**src/rtl/pwm_pkg.sv**
```systemverilog
// Shared definitions for the PWM update controller: FSM state encoding.
package pwm_pkg;

  typedef enum logic [1:0] {
    IDLE    = 2'd0,
    PENDING = 2'd1,
    RAMP    = 2'd2
  } pwm_upd_state_t;

endpackage : pwm_pkg

```
**src/rtl/pwm_duty_slew.sv**
```systemverilog
// Combinational duty slew: moves cur toward target by at most step.
// A zero step means jump straight to target. The difference is computed
// before stepping, so the result never wraps and never overshoots.
module pwm_duty_slew
  import pwm_pkg::*;
#(
  parameter int unsigned CNT_WIDTH  = 32,
  parameter int unsigned STEP_WIDTH = 16
) (
  input  logic [CNT_WIDTH-1:0]  cur,
  input  logic [CNT_WIDTH-1:0]  target,
  input  logic [STEP_WIDTH-1:0] step,
  output logic [CNT_WIDTH-1:0]  next,
  output logic                  reached
);

  logic [CNT_WIDTH-1:0] step_ext_s;
  logic [CNT_WIDTH-1:0] diff_s;
  logic                 up_s;

  assign step_ext_s = CNT_WIDTH'(step);

  // Magnitude and direction of the remaining distance to target.
  always_comb begin
    up_s   = 1'b0;
    diff_s = '0;
    if (target >= cur) begin
      up_s   = 1'b1;
      diff_s = target - cur;
    end else begin
      up_s   = 1'b0;
      diff_s = cur - target;
    end
  end

  // Clamp the step to the remaining distance so the ramp lands exactly.
  always_comb begin
    next = cur;
    if ((step == {STEP_WIDTH{1'b0}}) || (diff_s <= step_ext_s)) begin
      next = target;
    end else if (up_s) begin
      next = cur + step_ext_s;
    end else begin
      next = cur - step_ext_s;
    end
  end

  assign reached = (next == target);

endmodule : pwm_duty_slew

```
**src/rtl/pwm_update_ctrl.sv**
```systemverilog
// PWM update controller: accepts a new period/duty/enable configuration,
// holds it in shadow registers and applies it only at period boundaries,
// optionally slewing the duty by a bounded step per period.
module pwm_update_ctrl
  import pwm_pkg::*;
#(
  parameter int unsigned CNT_WIDTH  = 32,
  parameter int unsigned STEP_WIDTH = 16,
  parameter int unsigned PERIOD_RST = 32'd1000
) (
  input  logic                  clk,
  input  logic                  rst,
  input  logic                  cfg_valid,
  output logic                  cfg_ready,
  input  logic [CNT_WIDTH-1:0]  cfg_period,
  input  logic [CNT_WIDTH-1:0]  cfg_duty,
  input  logic [STEP_WIDTH-1:0] cfg_step,
  input  logic                  cfg_enable,
  input  logic                  period_end,
  output logic [CNT_WIDTH-1:0]  period_cycles,
  output logic [CNT_WIDTH-1:0]  duty_cycles,
  output logic                  enable,
  output logic                  busy,
  output logic                  update_done
);

  pwm_upd_state_t        state_r;

  logic [CNT_WIDTH-1:0]  sh_period_r;
  logic [CNT_WIDTH-1:0]  sh_duty_r;
  logic [STEP_WIDTH-1:0] sh_step_r;
  logic                  sh_enable_r;

  logic [CNT_WIDTH-1:0]  period_r;
  logic [CNT_WIDTH-1:0]  duty_r;
  logic                  enable_r;
  logic                  busy_r;
  logic                  done_r;

  logic                  accept_s;
  logic [CNT_WIDTH-1:0]  duty_next_s;
  logic                  duty_reached_s;

  // A new request can only be taken while nothing waits for a boundary.
  assign cfg_ready = (state_r != PENDING);
  assign accept_s  = cfg_valid && cfg_ready;

  assign period_cycles = period_r;
  assign duty_cycles   = duty_r;
  assign enable        = enable_r;
  assign busy          = busy_r;
  assign update_done   = done_r;

  // Next duty value one slew step from the live output toward the shadow target.
  pwm_duty_slew #(
    .CNT_WIDTH  (CNT_WIDTH),
    .STEP_WIDTH (STEP_WIDTH)
  ) u_duty_slew (
    .cur     (duty_r),
    .target  (sh_duty_r),
    .step    (sh_step_r),
    .next    (duty_next_s),
    .reached (duty_reached_s)
  );

  // Update FSM: captures shadows on accept, applies them at period_end only.
  always_ff @(posedge clk or posedge rst) begin
    if (rst) begin
      state_r     <= IDLE;
      sh_period_r <= '0;
      sh_duty_r   <= '0;
      sh_step_r   <= '0;
      sh_enable_r <= 1'b0;
      period_r    <= CNT_WIDTH'(PERIOD_RST);
      duty_r      <= '0;
      enable_r    <= 1'b0;
      busy_r      <= 1'b0;
      done_r      <= 1'b0;
    end else begin
      done_r <= 1'b0;
      case (state_r)
        IDLE: begin
          // period_end is ignored here, even when it coincides with accept.
          if (accept_s) begin
            sh_period_r <= cfg_period;
            sh_duty_r   <= cfg_duty;
            sh_step_r   <= cfg_step;
            sh_enable_r <= cfg_enable;
            state_r     <= PENDING;
            busy_r      <= 1'b1;
          end else begin
            state_r <= IDLE;
            busy_r  <= 1'b0;
          end
        end

        PENDING: begin
          if (period_end) begin
            period_r <= sh_period_r;
            enable_r <= sh_enable_r;
            if (!sh_enable_r) begin
              // Disabling drops the duty at once; no ramp down.
              duty_r  <= '0;
              state_r <= IDLE;
              busy_r  <= 1'b0;
              done_r  <= 1'b1;
            end else if (duty_reached_s) begin
              duty_r  <= duty_next_s;
              state_r <= IDLE;
              busy_r  <= 1'b0;
              done_r  <= 1'b1;
            end else begin
              duty_r  <= duty_next_s;
              state_r <= RAMP;
              busy_r  <= 1'b1;
            end
          end else begin
            state_r <= PENDING;
            busy_r  <= 1'b1;
          end
        end

        RAMP: begin
          if (accept_s) begin
            // A coincident boundary still takes one step toward the old target.
            if (period_end) begin
              duty_r <= duty_next_s;
            end else begin
              duty_r <= duty_r;
            end
            sh_period_r <= cfg_period;
            sh_duty_r   <= cfg_duty;
            sh_step_r   <= cfg_step;
            sh_enable_r <= cfg_enable;
            state_r     <= PENDING;
            busy_r      <= 1'b1;
          end else if (period_end) begin
            duty_r <= duty_next_s;
            if (duty_reached_s) begin
              state_r <= IDLE;
              busy_r  <= 1'b0;
              done_r  <= 1'b1;
            end else begin
              state_r <= RAMP;
              busy_r  <= 1'b1;
            end
          end else begin
            state_r <= RAMP;
            busy_r  <= 1'b1;
          end
        end

        default: begin
          state_r <= IDLE;
          busy_r  <= 1'b0;
        end
      endcase
    end
  end

endmodule : pwm_update_ctrl

```
**config.mk**
```make
export PLATFORM = ihp-sg13g2
export DESIGN_NAME = pwm_update_ctrl
export DESIGN_NICKNAME = d
export VERILOG_FILES = /design/src/rtl/pwm_pkg.sv /design/src/rtl/pwm_duty_slew.sv /design/src/rtl/pwm_update_ctrl.sv
export SDC_FILE = /design/constraint.sdc
export NUM_CORES = 1
export LEC_CHECK = 0
export BUFFER_PORTS_ARGS = -buffer_cell sg13g2_buf_2
export CAP_MARGIN = 40
export CORE_ASPECT_RATIO = 0.9
export CORE_MARGIN = 20
export CORE_UTILIZATION = 55
export CTS_CLUSTER_DIAMETER = 120
export DETAILED_ROUTE_END_ITERATION = 10
export PLACE_DENSITY_LB_ADDON = 0.1
export SYNTH_ARGS = -nofsm -noshare
export SYNTH_HDL_FRONTEND = slang
export SYNTH_SLANG_ARGS = --single-unit
```
**constraint.sdc**
```tcl
create_clock -name clk -period 4.7 [get_ports clk]
set_clock_uncertainty 0.1 [all_clocks]
set_input_delay 0.47 -clock clk [delete_from_list [all_inputs] [get_ports clk]]
set_output_delay 0.47 -clock clk [all_outputs]
set_load 0.01 [all_outputs]
```
Word level (Yosys, flattened, before mapping)
Index checks and enable logic that the tools add are counted.
{"block": "totals", "ff_bits": 150, "input_bits": 85}
{"block": "op_classes", "addsub": 4, "magnitude_cmp": 2, "n_eq_ne": 6, "mux": 28, "n_reduce_logical": 9}
{"operator": "2-to-1 mux 32 bit", "count": 6}
{"operator": "one-hot mux 32 bit (2 select lines)", "count": 1}
{"operator": "subtractor 32 bit", "count": 2}
{"operator": "adder 32 x 16 -> 32 bit", "count": 1}
{"operator": "equality test 32 bit", "count": 1}
{"operator": ">= comparator 32 bit", "count": 1}
{"operator": "less-or-equal comparator 32 x 16 -> 1 bit", "count": 1}
{"operator": "subtractor 32 x 16 -> 32 bit", "count": 1}
{"operator": "logical NOT 16 bit", "count": 1}
{"operator": "2-to-1 mux 1 bit", "count": 13}
{"operator": "2-to-1 mux 2 bit", "count": 5}
{"operator": "one-hot mux 2 bit (3 select lines)", "count": 1}
{"operator": "!= test 2 bit, second input constant", "count": 2}
{"operator": "AND reduction 2 bit", "count": 2}
{"operator": "one-hot mux 1 bit (3 select lines)", "count": 1}
{"operator": "AND reduction 3 bit", "count": 1}
{"operator": "equality test 2 x 1 -> 1 bit, second input constant", "count": 1}
{"operator": "equality test 2 bit, second input constant", "count": 1}
{"operator": "logical NOT 2 bit", "count": 1}
{"operator": "!= test 2 x 1 -> 1 bit, second input constant", "count": 1}
{"operator": "one-hot mux 1 bit (2 select lines)", "count": 1}
{"operator": "nonzero test 2 bit", "count": 1}
{"operator": "OR reduction 2 bit", "count": 1}
{"operator": "logical AND 1 bit", "count": 1}
{"operator": "logical OR 1 bit", "count": 1}

Longest topological paths before layout
Gate-level depths: netlist of run 1.
{"block": "logic_depth", "word_depth": 10, "mapped_depth": 31}

By module
Synthesis of run 1 repeated with hierarchy kept, for this count alone.
{"block": "hier_totals", "cells_unflattened": 1638, "hier_area_um2": 23332.1}
{"mod": "pwm_duty_slew", "instances": 1, "cells_each": 1217, "area_each_um2": 12442.1, "seq_area_each_um2": 0.0}
{"mod": "pwm_update_ctrl", "instances": 1, "cells_each": 421, "area_each_um2": 10890.0, "seq_area_each_um2": 7348.3}

Least setup slack after synthesis of run 1
No wires, ideal clock.
{"block": "synth_path", "path_kind": "register to register", "start": "reg duty_r[24], in the netlist duty_cycles[24]", "end": "reg done_r, in the netlist update_done", "setup_ps": 122, "arrival_time_ps": 3502, "t_required_ps": 4478, "setup_slack_ps": 975, "path_stages_with_launch": 29, "path_buffers": 8, "period_less_slack_ps": 3725, "cell_sequence": "dfrbpq_1 > buf_4 > xor2_1 > or2_1 > buf_2 > o21ai_1 > a221oi_1 > buf_4 > and3_2 > a21o_1 > buf_8 > o21ai_1 > a221oi_1 > buf_2 > nor2_2 > a221oi_1 > buf_8 > o21ai_1 > buf_4 > a221oi_1 > buf_8 > a21oi_1 > a221oi_1 > and4_1 > nand4_1 > nor4_2 > and2_1 > o21ai_1 > a21oi_2"}
{"block": "synth_between", "elab_chain_len": 10, "elab_cells_between_ends": 18, "classes_between": "add/sub (4); order compare (2); eq/ne (1); mux (10); reduce/logical (1)"}
{"element": "start: declaration", "line": "pwm_update_ctrl.sv:35", "text": "logic [CNT_WIDTH-1:0] duty_r;"}
{"element": "start signal: assignment", "line": "pwm_update_ctrl.sv:108", "text": "duty_r <= duty_next_s;"}
{"element": "start signal: assignment", "line": "pwm_update_ctrl.sv:113", "text": "duty_r <= duty_next_s;"}
{"element": "start signal: assignment", "line": "pwm_update_ctrl.sv:127", "text": "duty_r <= duty_next_s;"}
{"element": "subtractor 32 bit (tied with other cells)", "line": "pwm_duty_slew.sv:32", "text": "diff_s = cur - target;"}
{"element": "2-to-1 mux 32 bit", "line": "pwm_duty_slew.sv:27", "text": "if (target >= cur) begin"}
{"element": "less-or-equal comparator 32 x 16 -> 1 bit", "line": "pwm_duty_slew.sv:39", "text": "if ((step == {STEP_WIDTH{1'b0}}) || (diff_s <= step_ext_s)) begin"}
{"element": "logical OR 1 bit", "line": "pwm_duty_slew.sv:39"}
{"element": "2-to-1 mux 32 bit *", "line": "pwm_duty_slew.sv:39"}
{"element": "equality test 32 bit *", "line": "pwm_duty_slew.sv:48", "text": "assign reached = (next == target);"}
{"element": "2-to-1 mux 1 bit *", "line": "pwm_update_ctrl.sv:107, pwm_update_ctrl.sv:139"}
{"element": "2-to-1 mux 1 bit (on tied branches)", "line": "pwm_update_ctrl.sv:137, pwm_update_ctrl.sv:101"}
{"element": "2-to-1 mux 1 bit (on tied branches)", "line": "pwm_update_ctrl.sv:124, pwm_update_ctrl.sv:98"}
{"element": "one-hot mux 1 bit (2 select lines) *", "line": "pwm_update_ctrl.sv:81", "text": "case (state_r)"}
{"element": "end signal: assignment", "line": "pwm_update_ctrl.sv:80", "text": "done_r <= 1'b0;"}
{"element": "end signal: assignment", "line": "pwm_update_ctrl.sv:106", "text": "done_r <= 1'b1;"}
{"element": "end signal: assignment", "line": "pwm_update_ctrl.sv:142", "text": "done_r <= 1'b1;"}
{"element": "end: declaration", "line": "pwm_update_ctrl.sv:38", "text": "logic done_r;"}
Mark *: on every way between the ends. The rest lies on a longest branch, timed or not.
A chain may end at the register's enable or synchronous reset.

Final worst setup path of run 1
{"block": "layout_path", "start": "reg duty_r[0], in the netlist duty_cycles[0]", "end": "reg done_r, in the netlist update_done"}
The elaborated chain is that of the path after synthesis.

==> impl_results.md, run 1 <==
* Die area at slightly below 70000 µm²
* Grt Metal3 use at 0.243
* Final WS setup at roughly 0.26 ns
* Crit path kind: reg2reg
* Power density cells at ~350 nW/µm²
* Critical path fanouts, max at 7
* Failing checks: max-fanout violations
* Hold slack at approximately 0.16 ns
* FF+latch area at 7350 µm²
* Chip Width at about 270 µm
* Tmin final at ~4.4 ns
* Nets at 2447
* Post-CTS Hold Fix Bufs at 0
* I/O pin count at roughly 150
* DRC Markers at 0
* Layer with the highest usage: Metal2
* Crit. End Element: flop
* All-Layer GR Usage at 0.139
* Share of cells above drive strength 1 at 0.108
* Starting density of the core at 0.559
* Mapped Cells at about 2100
* Cell Rows at 55
* Total gr overflow at 0
* Post-synth cell types at 37
* Register bit total from synthesis at 150
* Fin util at 0.617
* Outcome: finished, violations left
* Routability cong. at roughly 0.58
* Hold Crit Class: in2reg
* Post-synthesis net count at 2234
* GR Layer Usage Metal4 at 0.00427
* Core Area at roughly 50000 µm²
* Drt pass-1 iters at 5
* Vias in the first global route at 16300
* Mapped Area at about 27000 µm²
* Die height at roughly 250 µm
* Via count at about 17000
* Max VDD drop at 7.29 mV
* Vias per cell at around 7
* Commonest non-fill, non-tap cell in the layout: buf_1
* DP Wirelength at approximately 60 mm
* Clock Latency Late Sink at about 0.37 ns
* Fmax at approximately 230 MHz
* H-Tree Level Count at 5
* Largest net degree at the start of global routing at 17
* Tapcells at 0
* Routed WL at 75.0 mm
* Final slew viol count at 0
* Max-fanout violation count at 1
* # diodes at 0
* Clock transition at path regs at 0.04 ns
* Syn_area_per_cell at about 13 µm²
* DRT antenna net count at 0
* Total power at between 10000 and 15000 µW
* Synthesis Warnings at 1
* TritonCTS clock tree: built
* Longest Clk Path Bufs at 3
* Multi-input logic area at ~17000 µm²
* Grt Metal2 use at 0.315
* Worst-Margin Slew at between 0.5 and 0.6 ns
* DR WL Metal4 at between 5 and 6 mm
* Data required time of the worst path at just under 5 ns
* First-pass GRT wire length at 113 mm
* I/O Buffers at approximately 150
* Metal3 wire length at between 30 and 40 mm
* Pleak at about 1.3 µW
* Worst relative slew slack at 0.788
* Post-Place Worst Slack at -0.170 ns
* Worst path arrival time at between 4 and 5 ns
* MaxCap Viol Count at 0
* Metal2 wire length at between 30 and 40 mm
* Most frequent cells in the layout: buf_1, o21ai_1, nand2_1
* Startpoint class of the critical path: flop
* P&R area growth vs syn at 10.3%
* # fillers at roughly 2700
* Initial antenna violation count at 0
* CTS buffer count at between 40 and 50
* Sequential share of the synthesized area at 0.270
* WL/cell at 31.6 µm
* Final period util at 0.944
* Final Hold Violating Endpoints at 0
* Setup violators final at 0
* DR iter-0 viols at around 1400
* CTS root buffer: buf_8
* Clk sinks at 150
-- per-stage QoR --
step                      cell area, µm²   TNS [ns]  std cells
after detailed placement           28200      -1.48       2296
after global routing               30000  -0.000624       2370
after floorplan                    27200          0       2149
final                              30000          0       2370
after global placement             28200    -0.0282       2295
after CTS                          29800          0       2357
-- logic make-up (layout without fill, tap and decap cells) --
| group | after synthesis | after routing | synth area share |
|---|---|---|---|
| DFF | 150 | 150 | 0.270 |
| AOI/OAI and AO/OA | 547 | 547 | 0.205 |
| xor gates and xnor gates | 131 | 131 | 0.0699 |
| and+or+nand+nor | 847 | 847 | 0.274 |
| buffers and inverters | 365 | 586 | 0.108 |
| muxes | 109 | 109 | 0.0728 |
-- layout make-up --
type                    count  area share
multi-input cells        1634       0.566
inverters                 107      0.0195
clock buffers              49      0.0502
flip-flops and latches    150       0.245
repair buffers            420       0.117
clock inverters            10     0.00182
-- worst max-delay path, stage by stage (launching register included) --
cell and delay [ns]:
dfrbpq_1 0.25, nor2b_2 0.17, a221oi_1 0.15, o21ai_1 0.20
nand3_1 0.24, a221oi_1 0.18, buf_2 0.15, and4_2 0.26
buf_1 0.12, o21ai_1 0.12, a221oi_1 0.17, nand4_1 0.22
buf_1 0.16, nor3_1 0.16, a21oi_1 0.20, a221oi_1 0.30
buf_1 0.17, nor2_1 0.05, o21ai_1 0.12, mux2_1 0.20
xnor2_1 0.11, nor4_2 0.12, buf_2 0.14, and2_1 0.10
o21ai_1 0.08, a21oi_2 0.07
-- synthesized netlist by cell type, drive strengths merged --
master  number  area, µm²
a21o        46        584
a21oi      145       1330
a221oi      57        827
a22oi       67        727
and2        48        437
and3        23        292
and4        15        218
buf        258       2340
dfrbpq     150       7350
inv        107        584
mux2       109       1980
nand2      192       1410
nand2b      73        662
nand3       50        454
nand3b       9        114
nand4       38        414
nor2       188       1370
nor2b       54        490
nor3        77        699
nor4        42        490
o21ai      232       2100
or2         21        191
or3         12        152
or4          5       72.6
xnor2       89       1290
xor2        42        610
-- flip-flops by register name, indices dropped and copies added, names as in the netlist --
signal	cells
sh_step_r	16
state_r	2
period_cycles	32
sh_duty_r	32
busy	1
update_done	1
sh_enable_r	1
enable	1
sh_period_r	32
duty_cycles	32
-- what timing repair did --
item	CTS	global route
setup endpoints to repair	33	35
resized for setup	0	17
pin swaps	1	13
setup buffers	2	13
-- path summary, 6_finish.rpt --
kind / from / depth (start not counted) / slack [ns] / end
max reg2reg: duty_cycles[0]$_DFFE_PP0P_ / 25 / 0.26 / update_done$_DFF_PP0_
min in group asynchronous: rst / 2 / 0.34 / period_cycles[13]$_DFFE_PP0P_
min: cfg_duty[2] / 3 / 0.16 / sh_duty_r[2]$_DFFE_PP0P_
min reg2reg: sh_period_r[7]$_DFFE_PP0P_ / 1 / 0.18 / period_cycles[7]$_DFFE_PP1P_
max in group asynchronous: rst / 6 / 3.11 / duty_cycles[14]$_DFFE_PP0P_
max: duty_cycles[0]$_DFFE_PP0P_ / 25 / 0.26 / update_done$_DFF_PP0_
-- power by group --
group          switching [µW]  internal [µW]  total, µW
clock network             504           1020       1520
registers                 280           2310       2590
logic                    3880           2450       6340
total                    4670           5780      10400
-- routing by layer --
layer,up-vias,share of wire
Metal2,7808,0.44
Metal1,7927,-
Metal4,50,0.073
Metal5,-,0.0053
Metal3,939,0.49
No activity file was read; power rests on OpenSTA's default activity.
==> run 2, diff against run 1 <==
Settings changed: PLACE_DENSITY from default to 0.83, PLACE_DENSITY_LB_ADDON 0.1 to default.
==> run 2 against run 1 <==
The flow still finishes with violations (max-fanout violations); worst hold slack got worse by 0.0089 ns; global-route usage decreased by 0.18 points; sequential share of layout area increased by 0.22 points; combinational power decreased by 1%; final cell count decreased by 1.0%; maximum frequency decreased by 1.3%; count of clock-buffer cells in the layout unchanged; clock power about the same; highest routed layer unchanged.
==> impl_results.md, run 2 (same netlist as run 1, synthesis figures left out) <==
* Outcome: finished, violations left
* Failing checks: max-fanout violations
* Hold Path Depth at 3
* # fillers at roughly 2600
* R2R Path End: update_done$_DFF_PP0_
* Pleak at approximately 1.4 µW
* RSZ-0062 raised after global routing: yes
* DRC Markers at 0
* Top delay family on crit path: simple AND/OR/NAND/NOR gates
* I/O Buffers at ~150
* Total gr overflow at 0
* Worst-Margin Slew at between 0.4 and 0.5 ns
* Chip Width at ~270 µm
* Via count at between 15000 and 20000
* DR iter-0 viols at 1626
* TritonCTS clock tree: built
* Core Area at ~49000 µm²
* Fmax at ~220 MHz
* DRT antenna net count at 0
* Flop-to-flop setup slack at between 0.2 and 0.25 ns
* Crit. End Element: flop
* Die area at ~70000 µm²
* MaxCap Viol Count at 0
* Share of cells above drive strength 1 at 0.102
* Most frequent cells in the layout: o21ai_1, buf_1, nand2_1
* All-Layer GR Usage at 0.137
* Startpoint class of the critical path: flop
* Final period util at 0.957
* Final Hold Violating Endpoints at 0
* Starting density of the core at 0.559
* Tapcells at 0
* Max VDD drop at 9.66 mV
* Initial antenna violation count at 0
* Cell Rows at 55
* Hold slack at around 0.15 ns
* Setup violators final at 0
* CTS root buffer: buf_8
* CP max stage delay at 0.26 ns
* Slowest cell on the critical path: nand3_1
* Clock transition at path regs at about 0.030 ns
* Longest Clk Path Bufs at 3
* Routability cong. at 0.634
* P&R area growth vs syn at 9.24%
* Critical path fanouts, max at 7
* Data required time of the worst path at 4.85 ns
* I/O pin count at 153
* RR Startpoint: duty_cycles[0]$_DFFE_PP0P_
* Crit path kind: reg2reg
* Tmin final at approximately 4.5 ns
* Vias per cell at between 7 and 8
* Hold worst-path end: sh_duty_r[7]$_DFFE_PP0P_
* Nets at between 2000 and 2500
* Hold Crit Start: cfg_duty[7]
* Final WS setup at 0.204 ns
* DP Wirelength at 59.0 mm
* Post-Place Worst Slack at -0.0263 ns
* Drt pass-1 iters at 5
* Hold Crit Class: in2reg
* Buf+Inv Stages, Crit Path at 6
* Final slew viol count at 0
* H-Tree Level Count at 5
* Post-CTS Hold Fix Bufs at 0
* Commonest non-fill, non-tap cell in the layout: o21ai_1
* Max-fanout violation count at 1
* Clk sinks at 150
* Power density cells at ~350 nW/µm²
* # diodes at 0
* Worst path arrival time at 4.65 ns
* Largest net degree at the start of global routing at 17
* Worst relative slew slack at 0.802
* First-pass GRT wire length at about 110 mm
* Reg2Reg Depth at 26
* Vias in the first global route at between 15000 and 20000
* Clock Latency Late Sink at around 0.38 ns
* CTS buffer count at slightly below 50
* Die height at 251 µm
* Routed WL at 73.9 mm
* WL/cell at 31.5 µm
run 2: changes by cell type in the layout (fill, tap and decap cells not counted), sizes merged:
cell | previous run | this run
buf | 469 | 445
run 2: worst max-delay path by stage:
stage                                           start                     to  slack, ns  cells past startpoint
after floorplan           duty_cycles[24]$_DFFE_PP0P_  update_done$_DFF_PP0_       0.98                     28
after global placement     duty_cycles[1]$_DFFE_PP0P_  update_done$_DFF_PP0_        0.1                     23
after detailed placement   duty_cycles[1]$_DFFE_PP0P_  update_done$_DFF_PP0_      -0.03                     23
after CTS                  duty_cycles[1]$_DFFE_PP0P_  update_done$_DFF_PP0_       0.09                     24
after global routing      duty_cycles[22]$_DFFE_PP0P_  update_done$_DFF_PP0_      -0.03                     24
final                      duty_cycles[0]$_DFFE_PP0P_  update_done$_DFF_PP0_       0.20                     26
run 2: tightest hold or removal path, delay by kind of cell:
kind / cells / cell delay [ns]
buffers and inverters: 1 / 0.06
AND/OR/NAND/NOR: 1 / 0.03
AO/OA/AOI/OAI: 1 / 0.03
run 2: routing by layer:
metal / wire (µm) / up-vias / GRT usage
Metal5: 806 / - / 0.00232
Metal4: 6890 / 77 / 0.00982
Metal3: 35300 / 1255 / 0.234
Metal2: 30900 / 7828 / 0.311
Metal1: - / 7882 / -
run 2: cell type report:
cell class | count | area, µm² | share of cell area
clock inverters | 10 | 54.4 | 0.00183
multi-input cells | 1634 | 17000 | 0.571
repair buffers | 396 | 3260 | 0.110
flip-flops and latches | 150 | 7350 | 0.247
inverters | 107 | 588 | 0.0198
clock buffers | 49 | 1500 | 0.0506
run 2: per-stage QoR:
step / area [µm²] / TNS (ns) / utilization / instances / total power (µW)
global placement: 27900 / 0 / 0.575 / 2269 / 8370
CTS: 29500 / 0 / 0.608 / 2330 / 10100
finish: 29700 / 0 / 0.611 / 2346 / 10400
floorplan: 27200 / 0 / - / 2149 / 7120
detailed placement: 27900 / -0.0366 / 0.575 / 2269 / 8520
global route: 29700 / -0.0666 / 0.611 / 2346 / 10900
run 2: where the power goes:
| part | switching, µW | internal (µW) |
|---|---|---|
| combinational | 3860 | 2410 |
| clock | 495 | 1020 |
| sequential | 286 | 2310 |
| total | 4640 | 5740 |
run 2: repair_timing:
action	in CTS	in global routing
endpoints found under the setup margin	3	32
setup buffers	2	16
endpoints found under the hold margin	0	0
gates resized for setup	0	10
pin swaps	1	13
==> run 3, diff against run 2 <==
Settings changed: RECOVER_POWER from default to 50.
==> run 3 against run 2 <==
The run still ends with max-fanout violations unresolved; core utilization decreased by 0.20 points; first-iteration DRC count decreased by 1.2%; maximum frequency decreased by 0.36%; register-to-register slack got worse by 0.02 ns; sequential share of layout area increased by 0.080 points; sequential power about the same.
==> impl_results.md, run 3 (same netlist as run 1, synthesis figures left out) <==
* Worst-Margin Slew at about 0.50 ns
* Post-CTS Hold Fix Bufs at 0
* Total power at 10300 µW
* DRT antenna net count at 0
* TritonCTS clock tree: built
* Cell mode on critical path: buf_1
* Final slew viol count at 0
* Setup crit start: sh_duty_r[24]$_DFFE_PP0P_
* Die height at approximately 250 µm
* Core Area at between 40000 and 50000 µm²
* Chip Width at between 200 and 300 µm
* Slowest cell on the critical path: a221oi_1
* DR WL Metal4 at approximately 6.7 mm
* Via count at 17000
* Nets at 2423
* Hold Crit Start: cfg_duty[7]
* Clk sinks at 150
* I/O pin count at 153
* Routability cong. at about 0.63
* Power density cells at around 350 nW/µm²
* Commonest non-fill, non-tap cell in the layout: buf_1
* Longest Clk Path Bufs at 3
* All-Layer GR Usage at 0.137
* DP Wirelength at 59.0 mm
* Largest net degree at the start of global routing at 17
* DRC Markers at 0
* Tapcells at 0
* Initial antenna violation count at 0
* CTS root buffer: buf_8
* First-pass GRT wire length at ~110 mm
* Crit. End Element: flop
* Tmin final at 4.51 ns
* Clock transition at path regs at roughly 0.030 ns
* CP max stage delay at 0.37 ns
* RR Startpoint: sh_duty_r[24]$_DFFE_PP0P_
* Worst path arrival time at 4.66 ns
* RSZ-0062 raised after global routing: yes
* Final period util at 0.960
* DR iter-0 viols at between 1500 and 2000
* H-Tree Level Count at 5
* Pleak at between 1 and 1.5 µW
* P&R area growth vs syn at 8.89%
* Crit path kind: reg2reg
* Vias per cell at a little over 7
* WL/cell at about 31 µm
* Failing checks: max-fanout violations
* Fmax at 222 MHz
* Die area at approximately 70000 µm²
* CTS buffer count at just under 50
* Outcome: finished, violations left
* Routed WL at approximately 74 mm
* R2R Path End: update_done$_DFF_PP0_
* Share of cells above drive strength 1 at 0.0797
* Metal3 wire length at 35.3 mm
* # diodes at 0
* Max VDD drop at slightly below 10 mV
* Final Hold Violating Endpoints at 0
* Placed cells at 2269
* Clock Latency Late Sink at roughly 0.38 ns
* I/O Buffers at 152
* Setup violators final at 0
* Data required time of the worst path at between 4 and 5 ns
* Worst relative slew slack at 0.801
* Max-fanout violation count at 1
* Setup crit end: update_done$_DFF_PP0_
* Metal2 wire length at between 30 and 40 mm
* Non-filler instance count after layout at 2346
* MaxCap Viol Count at 0
* Startpoint class of the critical path: flop
* Reg2Reg Depth at 25
* Critical path fanouts, max at 8
* Cell Rows at between 50 and 60
* Flop-to-flop setup slack at 0.19 ns
* Hold Crit Class: in2reg
* Total gr overflow at 0
* Starting density of the core at 0.559
* Most frequent cells in the layout: buf_1, o21ai_1, nand2_1
* Drt pass-1 iters at 5
* Vias in the first global route at around 16000
[run 3: changes by cell type in the layout (fill, tap and decap cells not counted)]
| cell | previous run | this run |
|---|---|---|
| buf_1 | 225 | 278 |
| buf_2 | 163 | 110 |
[run 3: metal layers]
layer   vias to the layer above  global-route usage  part of all wire
Metal2                     7884               0.311              0.42
Metal4                       80             0.00982             0.090
Metal3                     1188               0.234              0.48
Metal5                        -             0.00232             0.011
Metal1                     7883                   -                 -
[run 3: worst min path at each step]
| stage | to | slack (ns) | depth (start not counted) |
|---|---|---|---|
| after floorplan | period_cycles[3]$_DFFE_PP1P_ | 0.16 | 1 |
| after global placement | period_cycles[9]$_DFFE_PP1P_ | 0.17 | 1 |
| after detailed placement | period_cycles[3]$_DFFE_PP1P_ | 0.17 | 1 |
| after CTS | sh_step_r[7]$_DFFE_PP0P_ | 0.13 | 3 |
| after global routing | sh_step_r[7]$_DFFE_PP0P_ | 0.1 | 3 |
| final | sh_duty_r[7]$_DFFE_PP0P_ | 0.15 | 3 |
[run 3: final cells by class]
class                   count  area, µm²
fillers                  2635      19000
multi-input cells        1634      17000
flip-flops and latches    150       7350
repair buffers            396       3160
clock buffers              49       1500
inverters                 107        588
clock inverters            10       54.4
[run 3: timing repair]
| item | CTS | global route |
|---|---|---|
| endpoints found under the setup margin | 3 | 32 |
| endpoints found under the hold margin | 0 | 0 |
| pin swaps | 1 | 13 |
| setup buffers | 2 | 16 |
| resized for setup | 0 | 10 |
| gates cloned | 0 | 0 |
[run 3: power breakdown]
group	internal, µW	switching (µW)
registers	2310	282
clock network	1020	495
logic	2370	3860
[run 3: per-stage QoR]
stage | hold WS [ns] | utilization | cell area [µm²] | setup slack (ns) | TNS (ns)
floorplan | 0.157 | - | 27200 | 0.975 | 0
CTS | 0.129 | 0.608 | 29500 | 0.0867 | 0
global placement | 0.167 | 0.575 | 27900 | 0.0999 | 0
global route | 0.0962 | 0.609 | 29600 | -0.0313 | -0.0666
finish | 0.147 | 0.609 | 29600 | 0.187 | 0
detailed placement | 0.170 | 0.575 | 27900 | -0.0263 | -0.0366
[run 3: critical path, delay by kind of cell (launching register included)]
family / cells / cell delay [ns]
AND/OR/NAND/NOR: 10 / 1.51
AO/OA/AOI/OAI: 9 / 1.50
buffers and inverters: 5 / 0.85
flip-flops: 1 / 0.25
XOR/XNOR: 1 / 0.17
